===== config.mk =====
export PLATFORM = ihp-sg13g2
export DESIGN_NAME = uart_rx
export DESIGN_NICKNAME = d
export VERILOG_FILES = /design/src/rtl/uart_pkg.sv /design/src/rtl/uart_rx_sync_2ff.sv /design/src/rtl/uart_rx.sv
export SDC_FILE = /design/constraint.sdc
export NUM_CORES = 1
export LEC_CHECK = 0
export ABC_AREA = 1
export BUFFER_PORTS_ARGS = -buffer_cell sg13g2_buf_2
export CORE_MARGIN = 20
export CORE_UTILIZATION = 53
export DETAILED_ROUTE_END_ITERATION = 7
export MAX_ROUTING_LAYER = Metal4
export PLACE_DENSITY = 0.77
export SYNTH_ARGS = -nofsm -noshare
export SYNTH_HDL_FRONTEND = slang
export SYNTH_SLANG_ARGS = --single-unit

===== constraint.sdc =====
create_clock -name i_Clock -period 1.2 [get_ports i_Clock]
set_input_delay 0.24 -clock i_Clock [delete_from_list [all_inputs] [get_ports i_Clock]]
set_output_delay 0.24 -clock i_Clock [all_outputs]
set_load 0.01 [all_outputs]

===== src/rtl/uart_pkg.sv =====
// Shared UART definitions: FSM state encoding and data width, used by both rx and tx.
package uart_pkg;

  localparam int DATA_W = 8;

  typedef enum logic [2:0] {
    IDLE      = 3'd0,
    START_BIT = 3'd1,
    DATA_BITS = 3'd2,
    STOP_BIT  = 3'd3,
    CLEANUP   = 3'd4
  } uart_state_e;

endpackage


===== src/rtl/uart_rx_sync_2ff.sv =====
// Two-flop synchronizer for an asynchronous single-bit input; 2-cycle latency.
module sync_2ff #(
  parameter logic RST_VAL = 1'b1
) (
  input  logic clk,
  input  logic rst,
  input  logic d,
  output logic q
);

  logic meta_d, meta_q;
  logic sync_d, sync_q;

  always_comb begin
    meta_d = d;
    sync_d = meta_q;
  end

  always_ff @(posedge clk or posedge rst) begin
    if (rst) begin
      meta_q <= RST_VAL;
      sync_q <= RST_VAL;
    end else begin
      meta_q <= meta_d;
      sync_q <= sync_d;
    end
  end

  assign q = sync_q;

endmodule


===== src/rtl/uart_rx.sv =====
// 8N1 UART receiver: samples at bit centre, 1-cycle DV / frame-error pulses.
// No backpressure: a byte is presented once and must be taken in that cycle.
`ifndef CLKS_PER_BIT
`define CLKS_PER_BIT 868
`endif

module uart_rx
  import uart_pkg::*;
#(
  parameter int CLKS_PER_BIT = `CLKS_PER_BIT
) (
  input  logic              i_Clock,
  input  logic              i_Rst_L,
  input  logic              i_RX_Serial,
  output logic              o_RX_DV,
  output logic [DATA_W-1:0] o_RX_Byte,
  output logic              o_RX_Frame_Err,
  output logic              o_RX_Active
);

  localparam int CNT_W = $clog2(CLKS_PER_BIT) + 1;
  localparam int IDX_W = $clog2(DATA_W);
  localparam logic [CNT_W-1:0] HALF_C   = CNT_W'((CLKS_PER_BIT - 1) / 2);
  localparam logic [CNT_W-1:0] LAST_C   = CNT_W'(CLKS_PER_BIT - 1);
  localparam logic [IDX_W-1:0] LAST_IDX = IDX_W'(DATA_W - 1);

  logic rx_s;

  sync_2ff #(.RST_VAL(1'b1)) u_sync (
    .clk (i_Clock),
    .rst (i_Rst_L),
    .d   (i_RX_Serial),
    .q   (rx_s)
  );

  uart_state_e       state_d, state_q;
  logic [CNT_W-1:0]  cnt_d, cnt_q;
  logic [IDX_W-1:0]  idx_d, idx_q;
  logic [DATA_W-1:0] shreg_d, shreg_q;
  logic [DATA_W-1:0] byte_d, byte_q;
  logic              dv_d, dv_q;
  logic              ferr_d, ferr_q;
  logic              active_d, active_q;

  always_comb begin
    state_d  = state_q;
    cnt_d    = cnt_q;
    idx_d    = idx_q;
    shreg_d  = shreg_q;
    byte_d   = byte_q;
    dv_d     = 1'b0;
    ferr_d   = 1'b0;
    active_d = active_q;

    case (state_q)
      IDLE: begin
        cnt_d = '0;
        idx_d = '0;
        if (!rx_s) state_d = START_BIT;
      end
      START_BIT: begin
        // Line must still be low at mid start bit, otherwise it was a glitch.
        if (cnt_q == HALF_C) begin
          cnt_d = '0;
          if (!rx_s) begin
            active_d = 1'b1;
            state_d  = DATA_BITS;
          end else begin
            state_d = IDLE;
          end
        end else begin
          cnt_d = cnt_q + CNT_W'(1);
        end
      end
      DATA_BITS: begin
        if (cnt_q == LAST_C) begin
          cnt_d          = '0;
          shreg_d[idx_q] = rx_s;
          if (idx_q == LAST_IDX) begin
            idx_d   = '0;
            state_d = STOP_BIT;
          end else begin
            idx_d = idx_q + IDX_W'(1);
          end
        end else begin
          cnt_d = cnt_q + CNT_W'(1);
        end
      end
      STOP_BIT: begin
        if (cnt_q == LAST_C) begin
          cnt_d    = '0;
          active_d = 1'b0;
          state_d  = CLEANUP;
          if (rx_s) begin
            byte_d = shreg_q;
            dv_d   = 1'b1;
          end else begin
            ferr_d = 1'b1;
          end
        end else begin
          cnt_d = cnt_q + CNT_W'(1);
        end
      end
      CLEANUP: begin
        // Wait out a break so a stuck-low line never looks like a new start bit.
        if (rx_s) state_d = IDLE;
      end
      default: begin
        state_d  = IDLE;
        cnt_d    = '0;
        idx_d    = '0;
        active_d = 1'b0;
      end
    endcase
  end

  always_ff @(posedge i_Clock or posedge i_Rst_L) begin
    if (i_Rst_L) begin
      state_q  <= IDLE;
      cnt_q    <= '0;
      idx_q    <= '0;
      shreg_q  <= '0;
      byte_q   <= '0;
      dv_q     <= 1'b0;
      ferr_q   <= 1'b0;
      active_q <= 1'b0;
    end else begin
      state_q  <= state_d;
      cnt_q    <= cnt_d;
      idx_q    <= idx_d;
      shreg_q  <= shreg_d;
      byte_q   <= byte_d;
      dv_q     <= dv_d;
      ferr_q   <= ferr_d;
      active_q <= active_d;
    end
  end

  assign o_RX_DV        = dv_q;
  assign o_RX_Byte      = byte_q;
  assign o_RX_Frame_Err = ferr_q;
  assign o_RX_Active    = active_q;

endmodule


# Word-level counts from Yosys, hierarchy flattened
# Index checks and enable logic that the tools add are counted.
# op_classes
addsub	2
order_cmp	2
eq_ne	14
mux	27
bitwise	2
n_reduce_logical	10
# ops
operator	n
case mux 11 bit (3 select lines)	1
two-way mux 3 bit	8
two-way mux 11 bit	2
case mux 3 bit (5 select lines)	1
inequality test 2 bit, second input constant	6
adder 11 x 1 -> 11 bit, second input constant	1
equality test 11 x 10 -> 1 bit, second input constant	1
equality test 11 x 9 -> 1 bit, second input constant	1
two-way mux 1 bit	10
bitwise mux 8 bit	1
equality test 3 x 2 -> 1 bit, second input constant	2
equality test 3 bit, second input constant	2
case mux 3 bit (2 select lines)	1
AND reduction 6 bit	1
OR reduction 3 bit	2
< comparator 3 x 4 -> 1 bit, second input constant	1
AND reduction 2 bit	2
AND reduction 4 bit	1
adder 3 x 1 -> 3 bit, second input constant	1
demux 1 bit (select 3 bit)	1
equality test 3 x 1 -> 1 bit, second input constant	1
greater-or-equal comparator 3 x 1 -> 1 bit, second input constant	1
zero test 3 bit	1
case mux 1 bit (3 select lines)	1
other kinds (6)	7
# word_totals
ff_bits	38
inputBits	3
out_inout_bits	11
wordCells	67

# Logic depth before layout (Yosys ltp)
# Gate-level depths: netlist of the first run.
# logic_depth
ltp_word	5
ltp_mapped	11

# By module
# Synthesis of the first run repeated with hierarchy kept, for this count alone.
# hier_totals
cells_unflattened	233
area_unflattened_um2	3452.8
# modules_own_cells
module	n_inst	cells_per_inst	area_per_inst_um2	seq_area_each_um2
uart_rx	1	228	3333.1	1763.6
sync_2ff	1	5	119.8	98.0

# Worst setup path before layout of the first run
# No wires, ideal clock.
# synth_path
path_type	register to register
start	register cnt_q[1]
end	register byte_q[0] (netlist: o_RX_Byte[0])
setup_ns	0.122
arrival_time_ns	0.967
t_required_ns	1.078
slack_ns	0.111
path_stages_with_launch	6
n_path_buf	0
period_less_slack_ns	1.089
path_cell_list	dfrbpq_1 nand2_2 nor2_2 nand3_1 nor3_2 mux2_1
# synth_between
elab_chain_len	2
# synth_lines
element	line_no	rtl
from (decl)	uart_rx.sv:37	logic [CNT_W-1:0] cnt_d, cnt_q;
from (signal assigned)	uart_rx.sv:129	cnt_q <= cnt_d;
equality test 11 x 10 -> 1 bit	uart_rx.sv:90	if (cnt_q == LAST_C) begin
AND reduction 3 bit (no line)	--	
to (signal assigned)	uart_rx.sv:132	byte_q <= byte_d;
to (decl)	uart_rx.sv:40	logic [DATA_W-1:0] byte_d, byte_q;
# No other way between the ends.
# A chain may end at the register's enable or synchronous reset.

# Worst setup path in the final report of the first run
# layout_path
start	register cnt_q[1]
end	register shreg_q[7]
# layout_between
elab_chain_len	2
# layout_lines
element	line_no	rtl
equality test 11 x 10 -> 1 bit	uart_rx.sv:76	if (cnt_q == LAST_C) begin
AND reduction 2 bit (no line)	--	
to (signal assigned)	uart_rx.sv:131	shreg_q <= shreg_d;
to (decl)	uart_rx.sv:39	logic [DATA_W-1:0] shreg_d, shreg_q;
# No other way between the ends.

==> flow_summary.toml, run 1 <==
[routing]
num_vias = 1442
viasPerCell = 5.611
drc = 0
finalWirelength_mm = 5.018
wire_per_inst_microns = 19.53
initialDrtViolationCount = 43
antenna_left = 0
firstDrtPassIters = 4

[global_route]
grt_pass1_vias = 1539
track_usage_pct = 7.302
grt_max_degree = 9
grt_first_pass_wirelength_mm = 8.294
grt_overflow = 0
grt_antenna_before_repair = 0

[layout]
fillers = 322
nets = 260
diodes = 0
final_core_util_pct = 63.37
syn2layout_area_growth_pct = 12.82
drive_gt1_share_pct = 17.51

[power]
sequentialPowerShare_pct = 61.9
power_mw = 3.161
comb_power_share_pct = 20.6
swShare_pct = 24.45
power.switching_mw = 0.7729
pwr_density_cell_mw_per_mm2 = 827.9
ir_drop_mv = 11.69
power_leakage_nw = 154.6
clock_power_share_pct = 17.5
internal-power_mw = 2.387

[timing]
clock_skew_ns = 0.003194
relSlewSlack_pct = 89.60
max_freq_mhz = 900.1
finalMaxSlewViolations = 0
hold_viol_final = 0
finalSetupViolCount = 0
period_share_pct = 92.58
drv_fanout = 0
finalCriticalPeriod_ns = 1.111
worst_slew_pin_slew_ns = 0.2608
fin_ws_ns = 0.08900

[setup_path]
cp_data_arrival_time_ns = 1.21
crit_fanout = 5
crit_required_ns = 1.29
worstSetupPathType = "reg -> reg"
startpoint_type = "flip-flop"
endpoint_kind = "flip-flop"

[cts]
tritoncts = "done"
clkTransAtPathRegs_ns = 0.04
cts_buffer_depth = 2
root_buffer = "buf_4"
cts-htree-levels = 3
numCtsBuffers = 9
clk_latency_ns = 0.22
ctsHoldBuffers = 0
cts_sinks = 38

[logic_synthesis]
synth_seq_cells = 38
synthTopCellsByCount = "nand2_1 (49), dfrbpq_1 (38), inv_1 (27), nor2_1 (27), o21ai_1 (16)"
yosys.area.top_type = "dfrbpq_1"
syn_avg_cell_area_sq_um = 15.45
synth-xor-area-share_pct = 0.8579
synth_cell_type_count = 22
synth_area_sq_mm = 0.003384
synth_top_area_share_pct = 55.01
synth_comb_area_leader = "simple AND/OR/NAND/NOR gates"
netlist_instances = 219
yosys-top-cells-area = "dfrbpq_1 (55%), nand2_1 (11%), nor2_1 (5.8%)"
seq_area_frac_synth_pct = 55.01
ys.flop_type = "dfrbpq_1"
synthMuxAreaShare_pct = 4.290
synthSimpleGateAreaFrac_pct = 28.90
synth_compound_area_share_pct = 5.630
synth_most_common_cell = "nand2_1"
synth.net_count = 222
yosysWarnings = 1

[floorplanning]
num_rows = 20
die_area_sq_mm = 0.01438
num_io_pins = 14
dieWidth_microns = 119.9
die_h_microns = 119.9
core-area_sq_mm = 0.006024
n_tap_cell = 0
start_util_pct = 56.17

[place]
gp_congestion = 0.5667
port_buffers = 13
place_ws_ns = 0.03839
dp_hpwl_mm = 3.897

[outcome]
status = "finished, final reports clean"

[worst_hold_path]
hp-class = "in -> reg"

[flow_run]
maxCapViolCount = 0
-- worst max-delay path, cell delays in order (launching register included) --
cell	delay, ns
dfrbpq_1	0.21
nand2_2	0.10
nor2_2	0.08
nand3_1	0.09
buf_4	0.10
buf_1	0.07
nor3_2	0.13
nand2_1	0.11
o21ai_1	0.09
-- layout make-up --
| class | count | area, sq um | area share, % |
|---|---|---|---|
| inverter | 30 | 172.4 | 4.515 |
| timing repair buffer | 28 | 281.2 | 7.367 |
| clock inverter | 2 | 10.89 | 0.2852 |
| multi-input combinational | 150 | 1361 | 35.65 |
| clock buffer | 9 | 130.6 | 3.422 |
| sequential | 38 | 1862 | 48.76 |
-- cell families after synthesis --
family          Yosys count
mux                       8
simple gates            119
buf+inv                  31
compound gates           21
flops                    38
xor+xnor                  2
-- power groups by stage --
stage / Sequential, mW / Combinational [mW] / Clock [mW]
finish: 1.96 / 0.651 / 0.553
global route: 1.97 / 0.746 / 0.614
CTS: 1.96 / 0.646 / 0.568
detailed placement: 1.98 / 0.642 / 0
global placement: 1.97 / 0.634 / 0
floorplan: 1.96 / 0.477 / 0
-- state kept, by name, summed over array words and instances, names as in the netlist --
register        count
shreg_q             8
o_RX_DV             1
state_q             3
u_sync.q            1
idx_q               3
o_RX_Frame_Err      1
cnt_q              11
o_RX_Active         1
o_RX_Byte           8
u_sync.meta_q       1
-- metrics by stage --
step	area, sq um	std cells	TNS [ns]	hold slack [ns]
CTS	3778	255	0	0.1187
finish	3818	257	0	0.1235
global route	3818	257	-0.002372	0.1094
floorplan	3384	219	0	0.1836
global placement	3636	244	0	0.1852
detailed placement	3636	244	0	0.1862
-- metal layers --
metal / vias to the layer above / GRT usage, % / wire length [microns]
Metal3: 12 / 8.949 / 2409
Metal4: 0 / 0 / 46
Metal1: 805 / - / -
Metal5: - / - / 0
Metal2: 625 / 12.41 / 2562
-- final timing paths --
check                                   startpoint                      end  slack, ns  cells past startpoint
max reg2reg                   cnt_q[1]$_DFFE_PP0N_   shreg_q[7]$_DFFE_PP0P_       0.09                      8
min in group asynchronous                  i_Rst_L     cnt_q[4]$_DFFE_PP0N_       0.35                      2
min reg2reg                u_sync.meta_q$_DFF_PP1_       u_sync.q$_DFF_PP1_       0.20                      0
max in group asynchronous                  i_Rst_L     cnt_q[9]$_DFFE_PP0N_       0.56                      3
max                           cnt_q[1]$_DFFE_PP0N_   shreg_q[7]$_DFFE_PP0P_       0.09                      8
min                                    i_RX_Serial  u_sync.meta_q$_DFF_PP1_       0.12                      2
-- timing repair --
| action | in CTS | in global routing |
|---|---|---|
| gates resized for setup | 0 | 4 |
| endpoints found under the setup margin | 0 | 22 |
| setup buffers | 0 | 2 |
-- layout by cell type, fill, tap and decap left out --
cell / Yosys / layout
nor3_1: 12 / 11
nand3_1: 10 / 10
o21ai_1: 16 / 16
dfrbpq_1: 38 / 38
nor2_1: 27 / 25
nor2b_1: 5 / 5
inv_1: 27 / 29
inv_2: 2 / 2
buf_1: 1 / 8
buf_8: 0 / 1
buf_2: 0 / 14
buf_4: 0 / 14
nand3b_1: 1 / 1
nand2_2: 4 / 5
xnor2_1: 1 / 1
mux2_1: 8 / 8
nor2_2: 3 / 5
nor4_1: 1 / 1
and2_1: 4 / 4
xor2_1: 1 / 1
a21oi_1: 5 / 5
inv_4: 1 / 1
nand2_1: 49 / 48
and3_1: 1 / 1
nor3_2: 2 / 3
(Power assumes the default switching activity.)
==> inputs of run 2 (changes only) <==
--- a/config.mk
+++ b/config.mk
@@ -7,11 +7,11 @@
 export LEC_CHECK = 0
 export ABC_AREA = 1
 export BUFFER_PORTS_ARGS = -buffer_cell sg13g2_buf_2
+export CAP_MARGIN = 20
 export CORE_MARGIN = 20
-export CORE_UTILIZATION = 53
+export CORE_UTILIZATION = 40
 export DETAILED_ROUTE_END_ITERATION = 7
 export MAX_ROUTING_LAYER = Metal4
-export PLACE_DENSITY = 0.77
 export SYNTH_ARGS = -nofsm -noshare
 export SYNTH_HDL_FRONTEND = slang
 export SYNTH_SLANG_ARGS = --single-unit
==> flow_summary.toml, run 2 (synthesis gave the netlist of run 1 again) <==
[outcome]
status = "finished, final reports clean"

[floorplanning]
core-area_sq_mm = 0.007971
num_io_pins = 14
start_util_pct = 42.45
dieWidth_microns = 132.0
die_area_sq_mm = 0.01742
die_h_microns = 132.0
n_tap_cell = 0
num_rows = 23

[power]
clock_power_share_pct = 17.4
pwr_density_cell_mw_per_mm2 = 829.1
ir_drop_mv = 9.119
comb_power_share_pct = 21.0
power_mw = 3.176
internal-power_mw = 2.393
swShare_pct = 24.63
sequentialPowerShare_pct = 61.7
power.switching_mw = 0.7823
power_leakage_nw = 270.6

[cts]
root_buffer = "buf_4"
clk_latency_ns = 0.22
numCtsBuffers = 9
cts_buffer_depth = 2
tritoncts = "done"
cts-htree-levels = 3
clkTransAtPathRegs_ns = 0.04
cts_sinks = 38

[routing]
viasPerCell = 5.591
finalWirelength_mm = 5.095
drc = 0
initialDrtViolationCount = 65
wire_per_inst_microns = 19.67
num_vias = 1448
firstDrtPassIters = 4
antenna_left = 0

[layout]
syn2layout_area_growth_pct = 13.19
final_core_util_pct = 48.05
mostFrequentLayoutCells = "nand2_1 (46), dfrbpq_1 (38), inv_1 (29), nor2_1 (23), o21ai_1 (16)"
largest-register = "cnt_q"
diodes = 0
largest_register_ff_count = 11
drive_gt1_share_pct = 18.53
finish.instance_area_sq_mm = 0.003830
nets = 262
final_common_cell = "nand2_1"

[setup_path]
crit_required_ns = 1.29
cpPeakStageDelay_ns = 0.21
slowest_stage = "dfrbpq_1"
cp_data_arrival_time_ns = 1.19
crit_fanout = 4
crit_path_frequent_cell = "nor2_1"
startpoint_type = "flip-flop"
endpoint_kind = "flip-flop"
worstPathCellList = "nor2_1 > inv_1 > nor2_1 > buf_1 > nor2_2 > nand2_1 > nor2_1 > nor2_1 > nor3_1"
worstSetupPathType = "reg -> reg"

[timing]
hold_viol_final = 0
finalSetupViolCount = 0
relSlewSlack_pct = 91.51
max_freq_mhz = 908.8
whs_ns = 0.1235
worst_slew_pin_slew_ns = 0.2130
tns_ns = 0
finalCriticalPeriod_ns = 1.100
clock_skew_ns = 0.006824
drv_fanout = 0
finalMaxSlewViolations = 0
period_share_pct = 91.70

[place]
dp_hpwl_mm = 3.936
gp_congestion = 0.5769
port_buffers = 13
place_area_sq_mm = 0.003645

[global_route]
track_usage_pct = 6.129
grt_pass1_vias = 1489
grt_overflow = 0
grt_max_degree = 9
grt_antenna_before_repair = 0
grt_first_pass_wirelength_mm = 8.445

[worst_hold_path]
hp-class = "in -> reg"

[flow_run]
maxCapViolCount = 0
run 2: changes by cell type in the layout (fill, tap and decap cells not counted), sizes merged:
cell,previous run,this run
buf,37,39
run 2: critical path, delay by kind of cell, from the launching register on:
| family | cells | cell delay [ns] |
|---|---|---|
| buffers and inverters | 2 | 0.17 |
| DFF | 1 | 0.21 |
| and+or+nand+nor | 7 | 0.59 |
run 2: metal layers:
layer | routed length (microns) | vias to the layer above | GRT usage [%]
Metal1 | - | 812 | -
Metal2 | 2556 | 621 | 10.77
Metal3 | 2436 | 15 | 7.247
Metal4 | 102 | 0 | 0
Metal5 | 0 | - | -
run 2: metrics by stage:
| stage | instances | setup WS (ns) |
|---|---|---|
| floorplan | 219 | 0.09127 |
| global placement | 248 | 0.02322 |
| detailed placement | 248 | -0.001597 |
| CTS | 259 | 0.02846 |
| global route | 259 | -0.01240 |
| finish | 259 | 0.09964 |
run 2: final timing paths:
kind                                            endpoint                     from  cells past startpoint  slack, ns
worst max-delay path                cnt_q[6]$_DFFE_PP0N_   state_q[0]$_DFFE_PP0P_                      9        0.1
worst min-delay path             u_sync.meta_q$_DFF_PP1_              i_RX_Serial                      2       0.12
worst max register to register      cnt_q[6]$_DFFE_PP0N_   state_q[0]$_DFFE_PP0P_                      9        0.1
worst min register to register        u_sync.q$_DFF_PP1_  u_sync.meta_q$_DFF_PP1_                      0       0.20
max in group asynchronous       o_RX_Byte[6]$_DFFE_PP0P_                  i_Rst_L                      4       0.56
min in group asynchronous           cnt_q[4]$_DFFE_PP0N_                  i_Rst_L                      2       0.34
run 2: power groups by stage:
| stage | clock (mW) | sequential, mW | combinational (mW) |
|---|---|---|---|
| global placement | 0 | 1.97 | 0.655 |
| floorplan | 0 | 1.96 | 0.477 |
| detailed placement | 0 | 1.98 | 0.653 |
| global route | 0.624 | 1.96 | 0.759 |
| CTS | 0.576 | 1.95 | 0.661 |
| finish | 0.551 | 1.96 | 0.666 |
run 2: final cells by class:
type / instances / area, sq um
fill: 486 / 4140
sequential: 38 / 1862
multi-input combinational: 150 / 1379
timing repair buffer: 30 / 275.8
inverter: 30 / 172.4
clock buffer: 9 / 130.6
clock inverter: 2 / 10.89
run 2: timing repair:
item / in CTS / in global routing
setup buffers: 0 / 1
pin swaps: 0 / 1
hold buffers: 0 / 0
gates resized for setup: 1 / 8
endpoints found under the setup margin: 4 / 30
